==> src/rtl/sort_mem_responder_if.sv <==
// Bus bundle between the sort datapath / host and the sort memory responder.
// The stats counters exist only when SORT_MEM_STATS_EN is defined.
interface sort_mem_responder_if #(
    parameter int unsigned DATAWIDTH = 32,
    parameter int unsigned ADDRWIDTH = 4
);
    // sort engine side
    logic                 sort_go;
    logic                 sort_done;
    logic                 ren;
    logic                 wen;
    logic [ADDRWIDTH-1:0] addr;
    logic [DATAWIDTH-1:0] wdata;
    logic [DATAWIDTH-1:0] rdata;
    logic                 rvalid;

    // host load / readback side
    logic                 h_req;
    logic                 h_we;
    logic [ADDRWIDTH-1:0] h_addr;
    logic [DATAWIDTH-1:0] h_wdata;
    logic [DATAWIDTH-1:0] h_rdata;
    logic                 h_ack;

    logic                 busy;

`ifdef SORT_MEM_STATS_EN
    logic [15:0]          rd_count;
    logic [15:0]          wr_count;
`endif

    // requester side: sort engine plus host
    modport master (
        output sort_go, sort_done, ren, wen, addr, wdata,
        output h_req, h_we, h_addr, h_wdata,
`ifdef SORT_MEM_STATS_EN
        input  rd_count, wr_count,
`endif
        input  rdata, rvalid, h_rdata, h_ack, busy
    );

    // responder side: the memory
    modport slave (
        input  sort_go, sort_done, ren, wen, addr, wdata,
        input  h_req, h_we, h_addr, h_wdata,
`ifdef SORT_MEM_STATS_EN
        output rd_count, wr_count,
`endif
        output rdata, rvalid, h_rdata, h_ack, busy
    );
endinterface

==> src/rtl/sort_mem_responder.sv <==
// Memory-side responder for the sort datapath.
// An arbiter FSM gives the element array either to the sort engine
// (one ren/wen access per cycle) or to the host (one load/readback
// access per request, acknowledged with a one-cycle h_ack pulse).
// Optional feature macro: SORT_MEM_STATS_EN adds saturating
// rd_count/wr_count counters of sort-side accesses.
module sort_mem_responder #(
    parameter int unsigned DATAWIDTH = 32,
    parameter int unsigned ADDRWIDTH = 4,
    parameter int unsigned DEPTH     = 16
) (
    input logic                 c_clk,
    input logic                 rst,
    sort_mem_responder_if.slave bus
);

    localparam int unsigned CNTWIDTH = 16;

    typedef enum logic [1:0] {
        S_IDLE,
        S_SORT,
        S_HOST,
        S_ACK
    } state_t;

    state_t               state;
    logic [DATAWIDTH-1:0] mem [DEPTH];

    logic                 sort_in_range_c;
    logic                 host_in_range_c;
    logic                 sort_rd_c;
    logic                 sort_wr_c;
    logic                 host_wr_c;
    logic [DATAWIDTH-1:0] sort_mem_rd_c;
    logic [DATAWIDTH-1:0] host_mem_rd_c;

    // Decode which accesses are live this cycle; out-of-range reads return 0.
    always_comb begin
        sort_in_range_c = 1'b0;
        host_in_range_c = 1'b0;
        sort_rd_c       = 1'b0;
        sort_wr_c       = 1'b0;
        host_wr_c       = 1'b0;
        sort_mem_rd_c   = '0;
        host_mem_rd_c   = '0;

        sort_in_range_c = (32'(bus.addr) < DEPTH);
        host_in_range_c = (32'(bus.h_addr) < DEPTH);

        if (sort_in_range_c) begin
            sort_mem_rd_c = mem[bus.addr];
        end
        if (host_in_range_c) begin
            host_mem_rd_c = mem[bus.h_addr];
        end

        sort_rd_c = (state == S_SORT) && bus.ren;
        sort_wr_c = (state == S_SORT) && bus.wen && sort_in_range_c;
        host_wr_c = (state == S_HOST) && bus.h_we && host_in_range_c;
    end

    // Element array: contents survive reset; only the owner may write.
    always_ff @(posedge c_clk) begin
        if (sort_wr_c) begin
            mem[bus.addr] <= bus.wdata;
        end
        if (host_wr_c) begin
            mem[bus.h_addr] <= bus.h_wdata;
        end
    end

    // Arbiter FSM with registered sort/host responses.
    always_ff @(posedge c_clk or posedge rst) begin
        if (rst) begin
            state       <= S_IDLE;
            bus.rdata   <= '0;
            bus.rvalid  <= 1'b0;
            bus.h_rdata <= '0;
            bus.h_ack   <= 1'b0;
            bus.busy    <= 1'b0;
        end else begin
            bus.rvalid <= sort_rd_c;
            bus.h_ack  <= 1'b0;
            if (sort_rd_c) begin
                // read-before-write: the array still holds the old word here
                bus.rdata <= sort_mem_rd_c;
            end

            case (state)
                S_IDLE: begin
                    // sort has priority; a simultaneous host request waits
                    if (bus.sort_go) begin
                        state    <= S_SORT;
                        bus.busy <= 1'b1;
                    end else if (bus.h_req) begin
                        state    <= S_HOST;
                        bus.busy <= 1'b1;
                    end
                end
                S_SORT: begin
                    if (bus.sort_done) begin
                        state    <= S_IDLE;
                        bus.busy <= 1'b0;
                    end
                end
                S_HOST: begin
                    if (!bus.h_we) begin
                        bus.h_rdata <= host_mem_rd_c;
                    end
                    state     <= S_ACK;
                    bus.h_ack <= 1'b1;
                end
                S_ACK: begin
                    state    <= S_IDLE;
                    bus.busy <= 1'b0;
                end
                default: begin
                    state    <= S_IDLE;
                    bus.busy <= 1'b0;
                end
            endcase
        end
    end

`ifdef SORT_MEM_STATS_EN
    localparam logic [CNTWIDTH-1:0] CNT_MAX = '1;

    // Saturating access counters, cleared when a new sort takes the array.
    always_ff @(posedge c_clk or posedge rst) begin
        if (rst) begin
            bus.rd_count <= '0;
            bus.wr_count <= '0;
        end else if ((state == S_IDLE) && bus.sort_go) begin
            bus.rd_count <= '0;
            bus.wr_count <= '0;
        end else if (state == S_SORT) begin
            if (bus.ren && (bus.rd_count != CNT_MAX)) begin
                bus.rd_count <= bus.rd_count + CNTWIDTH'(1);
            end
            if (bus.wen && (bus.wr_count != CNT_MAX)) begin
                bus.wr_count <= bus.wr_count + CNTWIDTH'(1);
            end
        end
    end
`endif

endmodule

==> src/flat_wrapper.sv <==
// flat-port wrapper written by rule: the top's interface ports become plain ports
module sort_mem_responder_flat 
#(
    parameter int unsigned DATAWIDTH = 32,
    parameter int unsigned ADDRWIDTH = 4,
    parameter int unsigned DEPTH     = 16
)
  (c_clk, rst, bus_sort_go, bus_sort_done, bus_ren, bus_wen, bus_addr, bus_wdata, bus_h_req, bus_h_we, bus_h_addr, bus_h_wdata, bus_rdata, bus_rvalid, bus_h_rdata, bus_h_ack, bus_busy);
  sort_mem_responder_if #(.DATAWIDTH(DATAWIDTH), .ADDRWIDTH(ADDRWIDTH)) bus_i ();
  input logic c_clk;
  input logic rst;
  input wire logic [$bits(bus_i.sort_go)-1:0] bus_sort_go;
  input wire logic [$bits(bus_i.sort_done)-1:0] bus_sort_done;
  input wire logic [$bits(bus_i.ren)-1:0] bus_ren;
  input wire logic [$bits(bus_i.wen)-1:0] bus_wen;
  input wire logic [$bits(bus_i.addr)-1:0] bus_addr;
  input wire logic [$bits(bus_i.wdata)-1:0] bus_wdata;
  input wire logic [$bits(bus_i.h_req)-1:0] bus_h_req;
  input wire logic [$bits(bus_i.h_we)-1:0] bus_h_we;
  input wire logic [$bits(bus_i.h_addr)-1:0] bus_h_addr;
  input wire logic [$bits(bus_i.h_wdata)-1:0] bus_h_wdata;
  output wire logic [$bits(bus_i.rdata)-1:0] bus_rdata;
  output wire logic [$bits(bus_i.rvalid)-1:0] bus_rvalid;
  output wire logic [$bits(bus_i.h_rdata)-1:0] bus_h_rdata;
  output wire logic [$bits(bus_i.h_ack)-1:0] bus_h_ack;
  output wire logic [$bits(bus_i.busy)-1:0] bus_busy;
  assign bus_i.sort_go = bus_sort_go;
  assign bus_i.sort_done = bus_sort_done;
  assign bus_i.ren = bus_ren;
  assign bus_i.wen = bus_wen;
  assign bus_i.addr = bus_addr;
  assign bus_i.wdata = bus_wdata;
  assign bus_i.h_req = bus_h_req;
  assign bus_i.h_we = bus_h_we;
  assign bus_i.h_addr = bus_h_addr;
  assign bus_i.h_wdata = bus_h_wdata;
  assign bus_rdata = bus_i.rdata;
  assign bus_rvalid = bus_i.rvalid;
  assign bus_h_rdata = bus_i.h_rdata;
  assign bus_h_ack = bus_i.h_ack;
  assign bus_busy = bus_i.busy;
  sort_mem_responder #(.DATAWIDTH(DATAWIDTH), .ADDRWIDTH(ADDRWIDTH), .DEPTH(DEPTH)) u_core (.c_clk(c_clk), .rst(rst), .bus(bus_i));
endmodule
==> config.mk <==
export PLATFORM = asap7
export DESIGN_NAME = sort_mem_responder_flat
export DESIGN_NICKNAME = d
export VERILOG_FILES = /design/src/rtl/sort_mem_responder_if.sv /design/src/rtl/sort_mem_responder.sv /design/src/flat_wrapper.sv
export SDC_FILE = /design/constraint.sdc
export NUM_CORES = 1
export LEC_CHECK = 0
export ABC_AREA = 1
export BUFFER_PORTS_ARGS = -buffer_cell BUFx2_ASAP7_75t_R
export CORE_ASPECT_RATIO = 0.8
export CORE_UTILIZATION = 35
export CORNER = WC
export CTS_BUF_LIST = BUFx16f_ASAP7_75t_R
export CTS_CLUSTER_SIZE = 20
export DETAILED_ROUTE_END_ITERATION = 12
export PLACE_DENSITY = 0.55
export SYNTH_ARGS = -nofsm -noshare
export SYNTH_HDL_FRONTEND = slang
export SYNTH_SLANG_ARGS = --single-unit
export TNS_END_PERCENT = 1
==> constraint.sdc <==
# times in ps, capacitances in fF
create_clock -name c_clk -period 1290 [get_ports c_clk]
set_input_delay 193.5 -clock c_clk [delete_from_list [all_inputs] [get_ports c_clk]]
set_output_delay 193.5 -clock c_clk [all_outputs]
set_load 5 [all_outputs]
==> results.md, run 1 <==
Logic synthesis:
- For this run, the number of Yosys warnings is 1.
- The share of synthesized area in the top cell type comes to 0.207.
- The post-synthesis instance total is around 5300.
- The average instance area after synthesis is approximately 0.14 sq um.
- The sequential fraction of the synthesis area is 0.243.
- In this run the cell area of the synthesized design comes to 721 sq um.
- The cell type with the highest aggregate area in the netlist is DFFHQNx1.
- Counting distinct cell types in the post-synthesis netlist gives 31.
- After synthesis, the cell types taking the most area are DFFHQNx1 (21%), NAND3x2 (14%), OAI21x1 (11%).
- In this run, synthesis produced a sequential element count of slightly below 600.

Die:
- The die is roughly 53 um wide.
- The initial core utilization is 0.351.
- In this run the core area contains 150 standard-cell rows.
- The floorplan step defined a die boundary enclosing roughly 2200 sq um.
- In this run the standard cell core region covers slightly above 2000 sq um.
- The vertical extent of the die is 42.6 um.
- Pin placement for this block handled ~150 I/O pins.

Detailed routing:
- The number of optimization iterations in the first detailed-route pass is 5.
- After detailed routing, the average wire length per cell comes to between 3 and 4 um.
- The detailed router finished its first iteration with about 530 violations.
- The routed via count is about 46000.
- Dividing the detail-routed via count by the number of cells gives between 8 and 9.
- In the routed design, unresolved DRC markers number 0.
- The count of nets left with antenna violations once routing finished came out at 0.
- The routed design has 18.8 mm of wire.

Timing:
- The peak clock frequency supported by timing is ~1.1 GHz.
- The pin slew with the least headroom to its limit is between 200 and 300 ps.
- The worst hold margin is ~92 ps.
- Across the routed clock network, the largest skew measured is between 10 and 15 ps.
- Setup violations remaining at the end of the flow were counted as 0.
- Adding up every negative setup slack in the final design gives 0 ps.
- The number of hold violations in the final report was 0.
- Setup repair after global routing left no endpoint under its margin.
- The minimum period implied by the final worst setup slack is just over 900 ps.
- Across all setup checks in the final design, the least slack found is ~370 ps.
- The headroom to the max-slew limit is 0.0945.
- The share of the clock period used by the worst path after layout is 0.712.
- The number of max-slew violations in the final report is 0.

Place:
- After detailed placement, the total cell area comes to 706 sq um.
- In this run the tool buffered the top-level ports with about 150 buffer cells.
- The HPWL after detailed placement is around 11 mm.
- At the end of routability-driven placement, the weighted congestion stood at around 0.56.
- Timing analysis after detailed placement gives a worst setup slack of between 300 and 400 ps.

CTS:
- The CTS buffer count is 37.
- The master cell of the clock root buffer is BUFx16f.
- Hold repair after CTS inserted 0 buffers.
- Post-CTS timing repair inserted 0 buffers for setup.
- The clock-pin slew on the worst setup and hold paths is 23 ps.
- The TritonCTS clock tree is built.
- The later pin in the worst-skew pair is clocked with a latency of between 100 and 150 ps.
- The number of clock sinks seen by CTS is between 500 and 600.
- In this run the deepest clock path goes through 3 buffers.
- The deepest level of the CTS H-tree is 2.
- Post-CTS repair changed the size of 0 cells.

Run:
- The tool flagged a number of max-cap violations equal to 0.

Cells and area:
- In the final layout, the share of cells above drive strength 1 is 0.223.
- The end-of-flow core utilization is 0.351.
- The post-route cell area is slightly above 700 sq um.
- The number of antenna repair diodes is 0.
- Relative to the synthesized area, the layout overhead comes to -0.0405%.
- In the layout the commonest cells are NAND2x1 (942), OAI21x1 (710), INVx1 (602).
- The total number of nets in the final design is 5271.
- The library cell used most frequently in the layout, excluding fill and tap cells, is NAND2x1.

Outcome:
- The flow ran to the end, and the final reports show no timing, DRC or antenna violations.

Setup path:
- The type of the worst setup path is reg -> reg.
- The nature of the critical path startpoint is a flip-flop.
- The worst setup path is captured at a flip-flop.
- The reg-to-reg setup timing slack is 371 ps.
- STA puts the critical path data arrival time at 1005 ps.
- Of all nets on the critical path, the largest fanout is 29.
- The endpoint required time on the critical path is approximately 1400 ps.

Hold path:
- The path type of the worst min-delay path is reg -> reg.

GRT:
- For this run the aggregate overflow at the end of global routing stands at 0.
- The combined global-route utilization of all metal layers is 0.0998.
- Entering global routing, the biggest net connects 70 pins.
- The via count of the first global-routing pass was between 40000 and 50000.
- The global-route wire length before repair is between 20 and 30 mm.

Power and ir drop:
- The total power per unit cell area is 3520 nW/um^2.
- The leakage power is about 6500 nW.
- VDD sags by at most ~0.0013 V.
-- Yosys cell counts --
cell type / instances
BUFx12: 9
INVx5: 1
INVx3: 1
DFFASRHQNx1: 69
OA21x2: 65
NAND2x2: 296
AND3x1: 5
BUFx4f: 13
BUFx8: 10
BUFx4: 7
NOR2x2: 5
NOR3x1: 1
NAND3x2: 341
NOR2x1: 199
BUFx10: 19
BUFx2: 217
BUFx5: 15
INVx1: 598
AOI21x1: 454
BUFx12f: 53
NAND2x1: 942
BUFx3: 130
NOR3x2: 1
AOI211x1: 128
AND2x2: 32
BUFx6f: 50
OAI21x1: 710
TIEHIx1: 1
NAND3x1: 173
DFFHQNx1: 512
AO21x1: 225
-- per-stage QoR --
stage | power (mW) | instances
finish | 2.54 | 5672
global placement | 2.21 | 5604
global route | 2.64 | 5672
floorplan | 2.10 | 5350
detailed placement | 2.22 | 5604
CTS | 2.55 | 5672
-- metal layers --
metal	up-vias	global-route usage	wire length (um)
M1	16400	-	-
M2	26900	0.261	8300
M3	2181	0.197	8910
M4	196	0.0168	1360
M5	2	0.00982	232
M6	0	0	3
M7	-	0	0
-- final timing paths --
kind                                                   from                               to  cells after the start
worst min-delay path            u_core.mem[12][0]$_DFFE_PP_      u_core.mem[12][0]$_DFFE_PP_                      3
min in group asynchronous                               rst      u_core.bus.rvalid$_DFF_PP0_                      2
max in group asynchronous                               rst  u_core.bus.rdata[3]$_DFFE_PP0P_                      3
worst max register to register  u_core.state[1]$_DFFE_PP0P_      u_core.mem[2][25]$_DFFE_PP_                      9
worst min register to register  u_core.mem[12][0]$_DFFE_PP_      u_core.mem[12][0]$_DFFE_PP_                      3
worst max-delay path            u_core.state[1]$_DFFE_PP0P_      u_core.mem[2][25]$_DFFE_PP_                      9
-- critical path: stages, from the launching register on --
cell	delay, ps
DFFASRHQNx1	160
INVx5	35
NAND3x2	67
BUFx2	109
NAND2x1	68
OAI21x1	49
NOR2x2	138
BUFx6f	134
NAND3x1	34
NAND2x1	31
-- cell families (layout without fill, tap and decap cells) --
| kind of cell | Yosys count | in the layout | share of synthesized area |
|---|---|---|---|
| AND/OR/NAND/NOR | 1995 | 1995 | 0.381 |
| flip-flops | 581 | 581 | 0.243 |
| AO/OA/AOI/OAI | 1582 | 1582 | 0.256 |
| buffers and inverters | 1123 | 993 | 0.120 |
| other | 1 | 69 | 0.0000607 |
-- sequential cells by signal, indices dropped and copies added, names as in the netlist --
register	flops
u_core.state	2
u_core.bus.rvalid	1
u_core.bus.busy	1
u_core.bus.h_rdata	32
u_core.bus.rdata	32
u_core.mem	512
u_core.bus.h_ack	1
-- layout make-up --
| type | instances | area [sq um] |
|---|---|---|
| fill | 9455 | 1330 |
| multi-input combinational | 3577 | 460 |
| sequential | 581 | 175 |
| timing repair buffer | 325 | 28.3 |
| inverter | 600 | 26.8 |
| tap | 452 | 13.2 |
| clock buffer | 40 | 12.8 |
| tie | 69 | 3.02 |
| clock inverter | 28 | 1.53 |
-- power breakdown --
group	internal [mW]	total, mW	switching (mW)
Combinational	0.396	1.33	0.928
Sequential	0.797	0.871	0.0719
Clock	0.171	0.337	0.166
Total	1.36	2.54	1.17
No activity file was read; power rests on OpenSTA's default activity.
==> run 2, diff against run 1 <==
--- a/config.mk
+++ b/config.mk
@@ -13,7 +13,7 @@
 export CTS_BUF_LIST = BUFx16f_ASAP7_75t_R
 export CTS_CLUSTER_SIZE = 20
 export DETAILED_ROUTE_END_ITERATION = 12
-export PLACE_DENSITY = 0.55
+export PLACE_DENSITY = 0.57
 export SYNTH_ARGS = -nofsm -noshare
 export SYNTH_HDL_FRONTEND = slang
 export SYNTH_SLANG_ARGS = --single-unit
==> constraint.sdc (replaced) <==
# times in ps, capacitances in fF
create_clock -name c_clk -period 740 [get_ports c_clk]
set_input_delay 111 -clock c_clk [delete_from_list [all_inputs] [get_ports c_clk]]
set_output_delay 111 -clock c_clk [all_outputs]
set_load 5 [all_outputs]
==> run 2 against run 1 <==
Via count rose by 0.77%. Worst hold slack lost 75 ps. Fmax rose by 33%. Sequential share of layout area decreased by 0.49 points. Clock power is 76% higher. Count of clock-buffer cells in the layout stayed put. Combinational power is 77% higher. Critical path depth shrank 1.
==> results.md, run 2 (synthesis gave the netlist of run 1 again) <==
Detailed routing:
- The count of unresolved DRC violations after routing is 0 (unchanged).
- The starting DRC count in detailed routing was 545 (+2.4%).
- The average routed wire per standard cell came to 3.24 um (-2.2%).
- The number of optimization iterations in the first detailed-route pass is 4 (-1).
- The wire length reported by the detailed router came to 18.7 mm (-0.36%).
- The routed via count is 46000 (+0.77%).
- The antenna violation net count after detailed routing was 0 (unchanged).
- The average via count per standard cell came to 7.97 (-1.1%).

Die:
- The overall die width is 52.7 um (unchanged).
- The boundary pin count is 147 (unchanged).
- The initial core utilization is 0.351 (unchanged).
- The number of placement rows came to 150 (unchanged).
- The placeable core area is 2050 sq um (unchanged).
- The overall die area is 2250 sq um (unchanged).
- The vertical extent of the die is 42.6 um (unchanged).

Power and ir drop:
- The worst vdd rail ir drop was 0.00217 V (+71%).
- The sequential group share of total power is 0.340 (-0.003).
- The total power per unit cell area is 6080 nW/um^2 (+73%).
- The combinational cell fraction of total power is 0.528 (+0.004).
- The share of power burned in the clock network is 0.133 (about the same).
- The switching power is 2.04 mW (+75%).
- The cell-internal power was 2.42 mW (+77%).
- The leakage power is 6890 nW (+6.3%).
- The share of total power consumed by net switching is 0.457 (-0.00237).

Timing:
- The share of the clock period used by the worst path after layout is 0.930 (+0.218).
- The worst hold margin is 17.2 ps (-75.3 ps).
- The minimum period implied by the final worst setup slack is 689 ps (-230 ps).
- The number of max-slew violations in the final report is 0 (unchanged).
- The peak clock frequency supported by timing is 1.45 GHz (+33%).
- The total setup violations reported at the end of the flow is 0 (unchanged).
- The headroom to the max-slew limit is 0.182 (+0.0880).
- The largest clock skew in the final design is 11.9 ps (-0.573 ps).
- The pin slew with the least headroom to its limit is 262 ps (-28.2 ps).
- The number of hold violations in the final report came to 0 (unchanged).
- Setup repair after global routing left no endpoint under its margin.
- The sum of negative setup slack is 0 ps (unchanged).

GRT:
- The overflow left after global routing is 0 (unchanged).
- The maximum number of pins on one net before global-route repair is 63 (-10%).
- The combined global-route utilization of all metal layers is 0.0999 (about the same).
- The via count of the first global-routing pass is 40700 (+1.3%).
- The global-route wire length before repair is 27.1 mm (+0.25%).

CTS:
- The count of hold buffers inserted by post-cts repair is 0 (unchanged).
- The CTS buffer count was 38 (+2.7%).
- The buffers inserted during post-CTS setup optimization is 0 (unchanged).
- The clock-pin slew on the worst setup and hold paths is 24 ps (about the same).
- The number of gates resized after CTS is 0 (unchanged).
- The master cell of the clock root buffer is BUFx16f.
- The number of clock sinks seen by CTS came to 581 (unchanged).
- The deepest level of the CTS H-tree is 2 (unchanged).
- The number of buffers on the longest clock path was 3 (unchanged).
- The TritonCTS clock tree is built.
- The clock insertion delay at the later pin of the skew report was 117 ps (about the same).

Cells and area:
- The post-route cell area is 735 sq um (+2.0%).
- The area growth from synthesis to layout is 1.99%.
- More flip-flops sit in one register than any other, and that register is u_core.mem.
- The total number of nets in the final design was 5377 (+2.0%).
- The most common library cell in the layout ignoring fill and taps is NAND2x1.
- The top cell types in the final layout, fill and taps aside, are NAND2x1 (942), OAI21x1 (710), INVx1 (595).
- The largest registers in the layout are u_core.mem: 512 flops, u_core.bus.h_rdata: 32 flops, u_core.bus.rdata: 32 flops.
- The flip-flop count of the largest register after layout was 512 (unchanged).
- The share of final-layout standard cells stronger than drive strength 1 was 0.239 (+0.0166).
- The number of antenna repair diodes is 0 (unchanged).

Setup path:
- The endpoint required time on the critical path is 843 ps (-533 ps).
- The buffers plus inverters on the worst setup path is 2 (-1).
- The worst setup path is of the reg -> reg kind.
- The top fanout value on the critical path was 25 (-14%).
- The worst setup path is captured at a flip-flop.
- The delay of the slowest cell on the worst path is 148 ps (-12 ps).
- Traced cell by cell, the critical path runs through NAND3x2 -> NAND2x1 -> NAND2x1 -> NOR2x2 -> BUFx6f -> BUFx2 -> NAND3x2 -> NAND2x2.
- The largest individual stage delay along the critical path comes from the cell DFFASRHQNx1.
- The critical path data arrival time was 792 ps (-214 ps).
- Among cell families on the critical path, the largest total delay comes from simple AND/OR/NAND/NOR gates.
- The nature of the critical path startpoint is a flip-flop.

Place:
- The total placed instance area came to 720 sq um (+2.0%).
- The count of buffers inserted at the top-level ports is 146 (unchanged).
- The sum of net half-perimeters after detailed placement is 12.0 mm (+5.3%).
- The routability-driven placement congestion ratio is 0.555 (unchanged).

Run:
- The count of max-cap constraint violations is 0 (unchanged).

Hold path:
- The tightest min-delay check is of the in -> async type.

Outcome:
- The flow ran to the end, and the final reports show no timing, DRC or antenna violations.
## run 2: area by class of cell
cell class	instances	area [sq um]
Sequential cell	581	175
Clock inverter	28	2.06
Multi-Input combinational cell	3577	460
Tap cell	452	13.2
Timing Repair Buffer	430	42.4
Fill cell	9453	1320
Clock buffer	40	12.8
Inverter	600	26.8
Tie cell	69	3.02
## run 2: power by group through the flow
stage | registers (mW) | logic [mW] | clock network [mW]
after floorplan | 1.53 | 2.12 | 0
after global placement | 1.54 | 2.35 | 0
after detailed placement | 1.55 | 2.37 | 0
after CTS | 1.52 | 2.38 | 0.599
after global routing | 1.53 | 2.49 | 0.623
final | 1.52 | 2.36 | 0.594
## run 2: final timing paths
path / start / end / slack [ps] / depth (start not counted)
max: u_core.state[0]$_DFFE_PP0P_ / u_core.mem[11][1]$_DFFE_PP_ / 51 / 8
min: rst / u_core.bus.rdata[20]$_DFFE_PP0P_ / 17 / 2
max reg2reg: u_core.state[0]$_DFFE_PP0P_ / u_core.mem[11][1]$_DFFE_PP_ / 51 / 8
min reg2reg: u_core.mem[4][7]$_DFFE_PP_ / u_core.mem[4][7]$_DFFE_PP_ / 94 / 3
max in group asynchronous: rst / u_core.bus.h_rdata[4]$_DFFE_PP0P_ / 556 / 3
min in group c_clk: bus_sort_go / u_core.state[1]$_DFFE_PP0P_ / 35 / 3
## run 2: worst reg2reg max path: cells and delay by family (launching register included)
family / cells / stage delay, ps
buf+inv: 2 / 149
flops: 1 / 148
simple gates: 6 / 378
## run 2: metal layers
metal	vias up	GRT usage	wire length (um)
M7	-	0	0
M6	0	0	0
M5	0	0.0147	400
M4	227	0.0194	1500
M3	2244	0.202	9090
M2	26900	0.248	7750
M1	16600	-	-
## run 2: metrics by stage
step,instances,util,worst slack (ps),total power [mW]
after floorplan,5350,-,257,3.66
after global routing,5777,0.358,28.4,4.65
after global placement,5709,0.351,82.2,3.90
after detailed placement,5709,0.351,75.4,3.92
final,5777,0.358,51.5,4.47
after CTS,5777,0.358,62.9,4.49
